[config.mk]
export PLATFORM = asap7
export DESIGN_NAME = neo_zmc2
export DESIGN_NICKNAME = d
export VERILOG_FILES = /design/src/rtl/neo_zmc2_pkg.sv /design/src/rtl/neo_zmc2_plane.sv /design/src/rtl/neo_zmc2.sv
export SDC_FILE = /design/constraint.sdc
export NUM_CORES = 1
export LEC_CHECK = 0
export ABC_AREA = 1
export BUFFER_PORTS_ARGS = -buffer_cell BUFx3_ASAP7_75t_R
export CAP_MARGIN = 25
export CORE_MARGIN = 1.2
export CORE_UTILIZATION = 51
export CORNER = BC
export CTS_BUF_LIST = BUFx8_ASAP7_75t_R
export CTS_CLUSTER_DIAMETER = 40
export DETAILED_ROUTE_END_ITERATION = 10
export PLACE_DENSITY = 0.78
export SETUP_SLACK_MARGIN = 5.0
export SLEW_MARGIN = 20
export SYNTH_ARGS = -nofsm -noshare
export SYNTH_HDL_FRONTEND = slang
export SYNTH_SLANG_ARGS = --single-unit
[constraint.sdc]
# times in ps, capacitances in fF
create_clock -name CLK_12M -period 100 [get_ports CLK_12M]
set_input_delay 20 -clock CLK_12M [delete_from_list [all_inputs] [get_ports CLK_12M]]
set_output_delay 20 -clock CLK_12M [all_outputs]
set_load 2 [all_outputs]
[src/rtl/neo_zmc2_pkg.sv]
// Shared widths and types for the NEO_ZMC2 sprite pixel serializer.
// Optional DOTA/DOTB generation is enabled by defining NEO_ZMC2_DOT_EN.
package neo_zmc2_pkg;

    localparam int PLANE_W     = 8;
    localparam int PLANES      = 4;
    localparam int PIX_W       = 4;
    localparam int PIX_PER_CLK = 2;

    typedef logic [PLANE_W-1:0]      plane_t;
    typedef plane_t [PLANES-1:0]     plane_arr_t;
    typedef logic [PIX_W-1:0]        pix_t;

    // One shift step moves each plane by one clock's worth of pixels.
    function automatic plane_t plane_shift(input plane_t v, input logic flip);
        plane_t r;
        if (flip) r = {v[PLANE_W-PIX_PER_CLK-1:0], {PIX_PER_CLK{1'b0}}};
        else      r = {{PIX_PER_CLK{1'b0}}, v[PLANE_W-1:PIX_PER_CLK]};
        return r;
    endfunction

endpackage

[src/rtl/neo_zmc2_plane.sv]
// One bit-plane of the serializer: 8-bit load / bidirectional 2-bit shifter
// with the pixel A/B taps selected by the flip direction.
module neo_zmc2_plane
    import neo_zmc2_pkg::*;
(
    input  logic   clk,
    input  logic   rst_n,
    input  logic   load,
    input  logic   h,
    input  plane_t cr_plane,
    output logic   tap_a,
    output logic   tap_b
);

    plane_t sr_q;
    plane_t sr_d;

    always_comb begin
        sr_d = sr_q;
        if (load) sr_d = cr_plane;
        else      sr_d = plane_shift(sr_q, h);
    end

    always_ff @(posedge clk or negedge rst_n) begin
        if (!rst_n) sr_q <= '0;
        else        sr_q <= sr_d;
    end

    // Taps follow H combinationally so a mid-word flip is visible at once.
    always_comb begin
        tap_a = h ? sr_q[PLANE_W-1] : sr_q[0];
        tap_b = h ? sr_q[PLANE_W-2] : sr_q[1];
    end

endmodule

[src/rtl/neo_zmc2.sv]
// NEO_ZMC2 top: four plane shifters emitting two 4-bit pixels per clock.
// Define NEO_ZMC2_DOT_EN to generate DOTA/DOTB; otherwise they are tied low.
module neo_zmc2
    import neo_zmc2_pkg::*;
(
    input  logic        CLK_12M,
    input  logic        nRESET,
    input  logic        EVEN,
    input  logic        LOAD,
    input  logic        H,
    input  logic [31:0] CR,
    output logic [3:0]  GAD,
    output logic [3:0]  GBD,
    output logic        DOTA,
    output logic        DOTB
);

    plane_arr_t cr_planes;
    pix_t       pix_a;
    pix_t       pix_b;

    assign cr_planes = CR;

    for (genvar i = 0; i < PLANES; i++) begin : g_plane
        neo_zmc2_plane u_plane (
            .clk      (CLK_12M),
            .rst_n    (nRESET),
            .load     (LOAD),
            .h        (H),
            .cr_plane (cr_planes[i]),
            .tap_a    (pix_a[i]),
            .tap_b    (pix_b[i])
        );
    end

    always_comb begin
        GAD = EVEN ? pix_a : pix_b;
        GBD = EVEN ? pix_b : pix_a;
    end

`ifdef NEO_ZMC2_DOT_EN
    assign DOTA = |GAD;
    assign DOTB = |GBD;
`else
    assign DOTA = 1'b0;
    assign DOTB = 1'b0;
`endif

endmodule

Word-level counts from Yosys, hierarchy flattened --
Cells that the tools add are included.
Storage, ports and cells: register bits 32, output and inout bits 10
Cells by class: mux-type cells 18
Operators with widths (number):
- $mux W8 | 8
- $mux W1 | 8
- $mux W4 | 2

Depth between registers and ports, before layout --
Gate-level depths: netlist (run 1).
word-level depth 2, depth in mapped cells 6, gate-level depth less buffers 4

Modules after synthesis --
A second synthesis (run 1) with hierarchy kept.
Second synthesis, totals: cells, all modules 217, area total of the unflattened synthesis 32.790 um^2
Modules (own cells, without submodules):
- neo_zmc2_plane | times used 4, cells an instance 47, area each 7.217 um^2, seq. area each 3.033 um^2
- neo_zmc2 | times used 1, cells an instance 29, area each 3.922 um^2, seq. area each 0.000 um^2

Worst setup path after synthesis (run 1) --
No wires, ideal clock.
kind input to output, start point input port H, end point output port GAD[1], arrival 90.2 ps, data required time 80.0 ps, setup slack -10.2 ps, stages on the path 6, path through BUFx12f > INVx8 > BUFx12f > NAND2x1 > AOI21x1 > NOR2x2
Between the ends: longest elaborated chain between the ends 2, elaborated cells on any way between the ends 3, classes of those cells 3 x mux
Ends and longest elaborated chain:
- start, declared | RTL line neo_zmc2.sv:10 | input logic H,
- $mux W1, on equally long branches | RTL line neo_zmc2_plane.sv:32, neo_zmc2_plane.sv:31
- $mux W4 (*) | RTL line neo_zmc2.sv:37 | GAD = EVEN ? pix_a : pix_b;
- end, declared | RTL line neo_zmc2.sv:12 | output logic [3:0] GAD,
Every way passes the cells marked *; elsewhere a longest branch is shown, timed or not.

Final worst setup path (run 1) --
start point register g_plane[2].u_plane.sr_q[0], end point output port GAD[2]
Between the ends: longest elaborated chain between the ends 2
Ends and longest elaborated chain:
- start, declared | RTL line neo_zmc2_plane.sv:15 | plane_t sr_q;
- start signal, assigned | RTL line neo_zmc2_plane.sv:26 | else sr_q <= sr_d;
- $mux W1 | RTL line neo_zmc2_plane.sv:31 | tap_a = h ? sr_q[PLANE_W-1] : sr_q[0];
- $mux W4 | RTL line neo_zmc2.sv:37
Every way passes these cells.

==> results, run 1 <==
- The checks that failed: negative setup slack.
- The number of fillers in the final layout is 287.
- The power density normalized to cell area is 30790 nW/um^2.
- Once placement completed, the tool counted placed cells totaling 354.
- The worst endpoint data arrival time is 134 ps.
- The max-slew violation total from the final report was 0.
- In the routed design, unresolved DRC markers number 0.
- The post-synthesis instance total is 204.
- Cells fill 77.09% of the core in the end.
- After floorplanning, the core was divided into 27 placement rows.
- The max-cap violation count is 0.
- From left edge to right edge, the die measures 9.950 um.
- STA classifies the critical path endpoint as an output port.
- Buffers placed on the I/O ports in this run total 44.
- The standard cell core area is 54.72 um^2.
- The number of cells on the worst reg-to-reg path is 4.
- For the pin with the worst max-slew slack, the measured transition is 74.52 ps.
- The power after layout is 0.001299 W.
- The post-route minimum period is 153.5 ps.
- The synthesized area is 29.07 um^2.
- After detailed routing, the total wire length is 582 um.
- The tree built by TritonCTS fans out to 32 sinks.
- The first routing iteration left 8 violations.
- The most common library cell in the layout ignoring fill and taps is BUFx3_ASAP7_75t_R.
- In this run the tightest slew margin relative to its limit is 76.71%.
- For this run, the number of standard cells in the final layout without fillers is 396.
- The count of unique library cells instantiated by Yosys is 19.
- The via total after detailed routing is 2166.
- Once routing completed, OpenROAD measured the worst setup slack at -53.53 ps.
- The number of flip-flops in the largest register is 32.
- Detailed placement ended at an HPWL of 437.4 um.
- Setup violations remaining at the end of the flow were counted as 18.
- TritonCTS built the clock tree.
- The first TritonRoute pass finished after 3 iterations.
- The startpoint identified for the worst register-to-register timing path is g_plane[1].u_plane.sr_q[0]$_DFF_PN0_.
- Of all nets on the critical path, the largest fanout is 2.
- The warning count from the yosys run is 1.
- The flow ran to the end, but the final reports show violations.
- The number of global-route vias before repair came to 2203.
- The final-stage net count is 378.
- The clock slew at the register clock pins of the worst setup and hold paths is 11 ps.
- The TritonCTS buffer count is 5.
- Once the floorplan was initialized, standard cells occupied 53.13% of the core.
- Clock latency on the worst-skew pair, taken at its later pin, is 36 ps.
- The sequential area share after synthesis is 41.73%.
- Dividing the detail-routed via count by the number of cells gives 5.470.
- The maximum clock frequency is 6513 MHz.
- The H-tree depth is 2.
- 47 I/O pins were placed.
- The average routed wire per standard cell is 1.470 um.
- The die height is 9.950 um.
- Before CTS, the worst setup slack after placement is -26.02 ps.
- The first global-routing pass estimated 975 um of wire.
- The average footprint of a synthesized cell is 0.1425 um^2.
- The fraction of layout instances using a drive strength above 1 is 40.94%.
- The total overflow left after global routing is 0.
- Across the VDD grid, the largest voltage drop is 13430 uV.
- The number of register bits inferred by synthesis is 32.
- The final hold violation count is 0.
- The min-delay analysis places its worst path in the category in2async.
- The startpoint type of the worst setup path is a flip-flop.
- For the final database, setup skew stands at 1.651 ps.
- For this run, the total global-route usage over all layers was measured as 7.798%.
- The largest net degree at the start of global routing is 33.
- The setup check on the worst reg-to-reg path leaves a slack of -7 ps.
- The area growth from synthesis to layout is 45.08%.
- The category of the most critical setup path is reg2out.
- The worst hold margin is 2.726 ps.
- The fraction of the cycle the final worst path needs is 153.5%.
- The leakage power figure is 21.52 nW.
- The die footprint is 99.00 um^2.
- The repair_antennas step left the layout with diodes totalling 0.
- The count of antenna-violating nets left after detailed routing is 0.
- In the final layout, the registers with the most flip-flops are g_plane.u_plane.sr_q x32.
- The library cells used most frequently in the layout, excluding fill and tap cells, are BUFx3_ASAP7_75t_R, NAND2x1_ASAP7_75t_R, BUFx2_ASAP7_75t_R.
- In this run the deepest clock path goes through 2 buffers.
- The routability-driven placement congestion ratio is 0.5436.
- The data required time of the worst path is 80 ps.
- The buffer type at the clock tree root is BUFx8_ASAP7_75t_R.
- Setup repair after global routing could not meet its margin everywhere.
- In this run the critical register-to-register path is captured at g_plane[1].u_plane.sr_q[2]$_DFF_PN0_.
- Ranked by flip-flop count, first place goes to g_plane.u_plane.sr_q.
critical path, stage by stage (launching register included):
cell	delay (ps)
DFFASRHQNx1_ASAP7_75t_R	49
NAND2x2_ASAP7_75t_R	16
AOI21x1_ASAP7_75t_R	11
NOR2x2_ASAP7_75t_R	8
BUFx3_ASAP7_75t_R	14
where the power goes:
part           switching [W]  internal (W)  total [W]
Sequential         0.0000381      0.000415   0.000453
Clock               0.000169      0.000275   0.000444
Combinational       0.000206      0.000196   0.000402
worst max-delay path by stage:
stage,from,to,slack [ps],depth (start not counted)
finish,g_plane[2].u_plane.sr_q[0]$_DFF_PN0_,GAD[2],-54,4
global route,g_plane[2].u_plane.sr_q[0]$_DFF_PN0_,GAD[2],-58,4
CTS,g_plane[2].u_plane.sr_q[6]$_DFF_PN0_,GBD[2],-55,4
detailed placement,H,GAD[3],-26,6
global placement,H,GBD[3],-25,6
floorplan,H,GAD[1],-9,6
routing by layer:
metal	part of all wire (%)	global-route usage, %	routed length [um]	vias to the layer above
M1	-	-	-	881
M2	33	15.37	190	1138
M3	52	16.36	305	118
M4	8.9	2.796	52	29
M5	5.8	3.460	34	0
M6	0	0	0	0
M7	0	0	0	-
through the flow:
stage	cell area, um^2	TNS [ps]
floorplan	31.08	-43.63
global placement	38.02	-821.2
detailed placement	38.02	-847.8
CTS	41.77	-477.1
global route	42.18	-543.4
finish	42.18	-465.6
cells by family (layout without fill, tap and decap cells):
family,after synthesis,count (layout),share of synthesized area (%)
buffers and inverters,32,138,9.428
AOI/OAI and AO/OA,48,48,20.46
other,2,34,0.3009
and+or+nand+nor,90,90,28.08
DFF,32,32,41.73
synthesized netlist by cell type:
cell | count | area (um^2)
AOI21x1_ASAP7_75t_R | 16 | 1.866
INVx8_ASAP7_75t_R | 1 | 0.1458
OAI22x1_ASAP7_75t_R | 8 | 1.166
BUFx6f_ASAP7_75t_R | 4 | 0.5832
DFFASRHQNx1_ASAP7_75t_R | 32 | 12.13
NOR2x1_ASAP7_75t_R | 37 | 3.237
INVx2_ASAP7_75t_R | 1 | 0.05832
INVx4_ASAP7_75t_R | 1 | 0.08748
NAND2x2_ASAP7_75t_R | 1 | 0.1458
BUFx2_ASAP7_75t_R | 4 | 0.2916
TIELOx1_ASAP7_75t_R | 1 | 0.04374
BUFx12f_ASAP7_75t_R | 2 | 0.5249
BUFx4f_ASAP7_75t_R | 3 | 0.3499
NAND2x1_ASAP7_75t_R | 48 | 4.199
TIEHIx1_ASAP7_75t_R | 1 | 0.04374
AO22x1_ASAP7_75t_R | 8 | 1.050
INVx1_ASAP7_75t_R | 16 | 0.6998
NOR2x2_ASAP7_75t_R | 4 | 0.5832
OAI21x1_ASAP7_75t_R | 16 | 1.866
repair_timing:
item | 4_1_cts | 5_1_grt
setup endpoints to repair | 23 | 24
hold buffers | 33 | 0
gates resized for setup | 2 | 6
pin swaps | 21 | 19
setup buffers | 3 | 2
endpoints found under the hold margin | 64 | 0
cloned | 0 | 0
final cells by class:
class | count | area [um^2] | share of cell area, %
Tie cell | 34 | 1.487 | 3.526
Inverter | 19 | 0.9914 | 2.351
Multi-Input combinational cell | 138 | 14.99 | 35.53
Sequential cell | 32 | 12.13 | 28.76
Timing Repair Buffer | 111 | 9.871 | 23.40
Clock buffer | 6 | 1.050 | 2.489
Clock inverter | 2 | 0.08748 | 0.2074
Tap cell | 54 | 1.575 | 3.733
(Power assumes the default switching activity.)
==> run 2, diff against run 1 <==
--- a/config.mk
+++ b/config.mk
@@ -9,14 +9,15 @@
 export BUFFER_PORTS_ARGS = -buffer_cell BUFx3_ASAP7_75t_R
 export CAP_MARGIN = 25
 export CORE_MARGIN = 1.2
-export CORE_UTILIZATION = 51
+export CORE_UTILIZATION = 58
 export CORNER = BC
 export CTS_BUF_LIST = BUFx8_ASAP7_75t_R
 export CTS_CLUSTER_DIAMETER = 40
 export DETAILED_ROUTE_END_ITERATION = 10
-export PLACE_DENSITY = 0.78
-export SETUP_SLACK_MARGIN = 5.0
+export PLACE_DENSITY = 0.83
 export SLEW_MARGIN = 20
 export SYNTH_ARGS = -nofsm -noshare
 export SYNTH_HDL_FRONTEND = slang
+export SYNTH_HIERARCHICAL = 1
+export SYNTH_MINIMUM_KEEP_SIZE = 0
 export SYNTH_SLANG_ARGS = --single-unit
==> constraint.sdc (replaced) <==
# times in ps, capacitances in fF
create_clock -name CLK_12M -period 176 [get_ports CLK_12M]
set_input_delay 35.2 -clock CLK_12M [delete_from_list [all_inputs] [get_ports CLK_12M]]
set_output_delay 35.2 -clock CLK_12M [all_outputs]
set_load 2 [all_outputs]
==> run 2 against run 1 <==
The flow still finishes with violations (negative setup slack). Utilization shrank 2.2 points. Sequential share of layout area grew 1.1 points. Non-clock buffer count shrank 46. Sequential cell count is the same. Synthesized cell count grew 6.4%. Sequential power shrank 43%. Power shrank 41%. First-iteration DRC count grew to 5.4 times the previous value. Register-to-register slack gained 72 ps. Largest cell class unchanged. Highest routed layer unchanged.
==> results, run 2 <==
- The post-synthesis async set-or-reset flop share is 100.0%.
- In this run the power density over the cells is 18770 nW/um^2.
- After detailed routing, the total wire length is 516 um.
- The routability-driven placement congestion ratio is 0.5606.
- The number of register bits inferred by synthesis is 32.
- The clock skew is 1.308 ps.
- The xor and xnor area share after synthesis is 0%.
- The layout-stage area growth over the synthesis result is 24.10%.
- The library cell used most frequently in the layout, excluding fill and tap cells, is BUFx3_ASAP7_75t_R.
- TritonCTS built the clock tree.
- The first detailed-routing pass ran for 3 iterations.
- The category of the most critical setup path is reg2out.
- The wire-length estimate of the detail-placed layout is 410.2 um.
- Timing would allow up to 5413 MHz.
- The core region is 54.33 um^2.
- In the synthesized netlist, the number of instances is 217.
- For this configuration, the core starts out at a cell density of 60.36%.
- After the last flow step, the layout net total stands at 344.
- The number of diodes is 0.
- The commonest cells after synthesis are DFFASRHQNx1_ASAP7_75t_R, NAND2x1_ASAP7_75t_R, NAND2x2_ASAP7_75t_R, NOR2x1_ASAP7_75t_R.
- In the finished design, the share of the clock period the worst path needs comes to 105.0%.
- The utilization after layout is 74.91%.
- The run finished, with violations left.
- The worst setup slack after layout is -8.725 ps.
- The wire length on M3 is 276 um.
- The total routing resource utilization after global routing is 7.243%.
- After clock tree synthesis, the clock-pin slew on the worst setup and hold paths is 11 ps.
- The post-synthesis cell type with the largest combined area is DFFASRHQNx1_ASAP7_75t_R.
- The buffer type at the clock tree root is BUFx8_ASAP7_75t_R.
- The final cell area excluding filler cells is 40.69 um^2.
- The detail route stage leaves a number of antenna-violating nets equal to 0.
- The average footprint of a synthesized cell is 0.1511 um^2.
- The max-slew violation total from the final report is 0.
- The clock tree synthesis step divided the H-tree into 2 levels.
- The slew at the pin with the worst max-slew slack is 95.18 ps.
- The die footprint is 98.37 um^2.
- The cell area reported after detailed placement is 38.52 um^2.
- The final reports fail on negative setup slack.
- STA classifies the critical path endpoint as an output port.
- The post-route minimum period is 184.7 ps.
- At the worst endpoint, the required time is 141 ps.
- The synthesized netlist devotes 33.44% of its cell area to simple gates.
- The final-layout setup total negative slack is -54.70 ps.
- The total overflow reported by the global router is 0.
- The via total after detailed routing is 2011.
- The die is 9.918 um tall.
- The maximum net fanout on the critical path is 2.
- The min-delay analysis places its worst path in the category in2async.
- The largest net degree at the start of global routing is 33.
- The first global-routing pass estimated 914 um of wire.
- The number of clock buffers added by TritonCTS is 5.
- The startpoint type of the worst setup path is a flip-flop.
- For the worst setup path, the data arrival time is 150 ps.
- The analysis attributes to cell leakage a power of 21.73 nW.
- IR analysis of the VDD net gives a maximum drop of 6002 uV.
- Using the TritonRoute via totals, the vias-per-cell ratio works out to 5.555.
- The average routed wire per standard cell is 1.425 um.
- In this run the horizontal extent of the chip is 9.918 um.
- After detailed routing, the number of remaining DRC violations is 0.
- After the first detailed-routing iteration, the DRC count stood at 43.
- For this block, wires on M2 add up to 158 um.
- The largest registers in the layout are g_plane.u_plane/sr_q x32.
- The number of sinks handled by clock tree synthesis is 32.
- The number of fillers in the final layout is 279.
- Summing every instance area after synthesis gives 32.79 um^2.
- The largest register by flop count is g_plane.u_plane/sr_q.
- The main combinational cell family by area after synthesis is simple AND/OR/NAND/NOR gates.
- Cells with a size suffix above 1 make up 39.61% of the layout.
- The area of combinational cells with multiple inputs is 16.10 um^2.
- The sequential cell area is 12.13 um^2.
- The max-cap violation count is 0.
- The top flip-flop cell by instance count after synthesis is DFFASRHQNx1_ASAP7_75t_R.
- The post-synthesis adder-cell area fraction is 0%.
- The number of buffers inserted by port buffering is 44.
- The synthesized-area fraction occupied by ao, oa, aoi and oai cells is 15.65%.
- Sequential cells were found to cover 36.99% of the synthesized design area.
- The setup-violating endpoint count in the final report is 8.
- The M4 wirelength from detailed routing is 49 um.
- The number of global-route vias before repair came to 2098.
- The floorplan has 27 rows.
- Yosys attributes the largest share of cell area to DFFASRHQNx1_ASAP7_75t_R, NAND2x2_ASAP7_75t_R, NAND2x1_ASAP7_75t_R, NOR2x1_ASAP7_75t_R, OAI22x1_ASAP7_75t_R.
- The worst slew margin relative to its limit is 70.26%.
- The number of top-level pins is 47.
- The clock reaches the later pin of the worst-skew pair after 36 ps.
- Setup repair after global routing could not meet its margin everywhere.
- The top-area cell type share of the netlist area is 36.99%.
- The number of flip-flops in the largest register is 32.
- In this run the deepest clock path goes through 2 buffers.
- The count of unique library cells instantiated by Yosys is 16.
- The hold buffer count at CTS is 0.
- The final hold violation count is 0.
- The Yosys step of the flow raised 36 warnings.
-- run 2: critical path, cell delays in order, from the launching register on --
cell and delay (ps):
DFFASRHQNx1_ASAP7_75t_R 43, AND2x2_ASAP7_75t_R 20, AOI21x1_ASAP7_75t_R 15, NAND2x1_ASAP7_75t_R 12, NAND2x2_ASAP7_75t_R 9, BUFx3_ASAP7_75t_R 14
-- run 2: kinds of logic after synthesis --
group | after synthesis
AOI/OAI and AO/OA | 40
buffers and inverters | 36
DFF | 32
other | 5
and+or+nand+nor | 104
-- run 2: area by class of cell --
class                           count  area share [%]
Multi-Input combinational cell    144           39.56
Sequential cell                    32           29.81
Timing Repair Buffer               65           14.26
Clock buffer                        7           3.010
Tie cell                           34           3.655
Tap cell                           54           3.870
Clock inverter                      1          0.1791
Inverter                           25           5.661
-- run 2: metal layers --
metal | vias up | GRT usage (%) | share of wire [%]
M7 | - | 0 | 0
M6 | 0 | 0 | 0
M5 | 0 | 3.161 | 5.8
M4 | 31 | 3.166 | 9.5
M3 | 97 | 15.19 | 53
M2 | 1072 | 13.82 | 31
M1 | 811 | - | -
-- run 2: power breakdown --
part / total (W) / internal [W] / switching [W]
Clock: 0.000284 / 0.000182 / 0.000102
Combinational: 0.000223 / 0.0000981 / 0.000125
Sequential: 0.000257 / 0.000236 / 0.0000211
-- run 2: timing repair --
action	4_1_cts	5_1_grt
gates cloned	0	0
pin swaps	11	6
resized for setup	0	0
setup endpoints to repair	8	8
setup buffers	7	3
-- run 2: per-stage QoR --
step,worst slack [ps],hold slack [ps],power [W],std cells
after floorplan,38.29,18.30,0.0004266,246
after global placement,2.866,37.02,0.0004719,344
after CTS,-9.298,8.135,0.0007642,359
final,-8.725,6.810,0.0007638,362
after global routing,-13.98,6.213,0.0007869,362
after detailed placement,1.860,38.12,0.0004745,344
-- run 2: final timing paths --
kind                                                      startpoint                              endpoint  slack (ps)  cells after the start
worst max-delay path            g_plane[2].u_plane/sr_q[6]$_DFF_PN0_                                GBD[2]          -9                      5
worst min-delay path                                          nRESET  g_plane[2].u_plane/sr_q[2]$_DFF_PN0_           7                      1
worst max register to register  g_plane[1].u_plane/sr_q[6]$_DFF_PN0_  g_plane[1].u_plane/sr_q[4]$_DFF_PN0_          65                      5
worst min register to register  g_plane[2].u_plane/sr_q[5]$_DFF_PN0_  g_plane[2].u_plane/sr_q[7]$_DFF_PN0_          38                      1
max in group asynchronous                                     nRESET  g_plane[1].u_plane/sr_q[1]$_DFF_PN0_         150                      1
min in group CLK_12M                                          CR[24]  g_plane[3].u_plane/sr_q[0]$_DFF_PN0_          10                      3
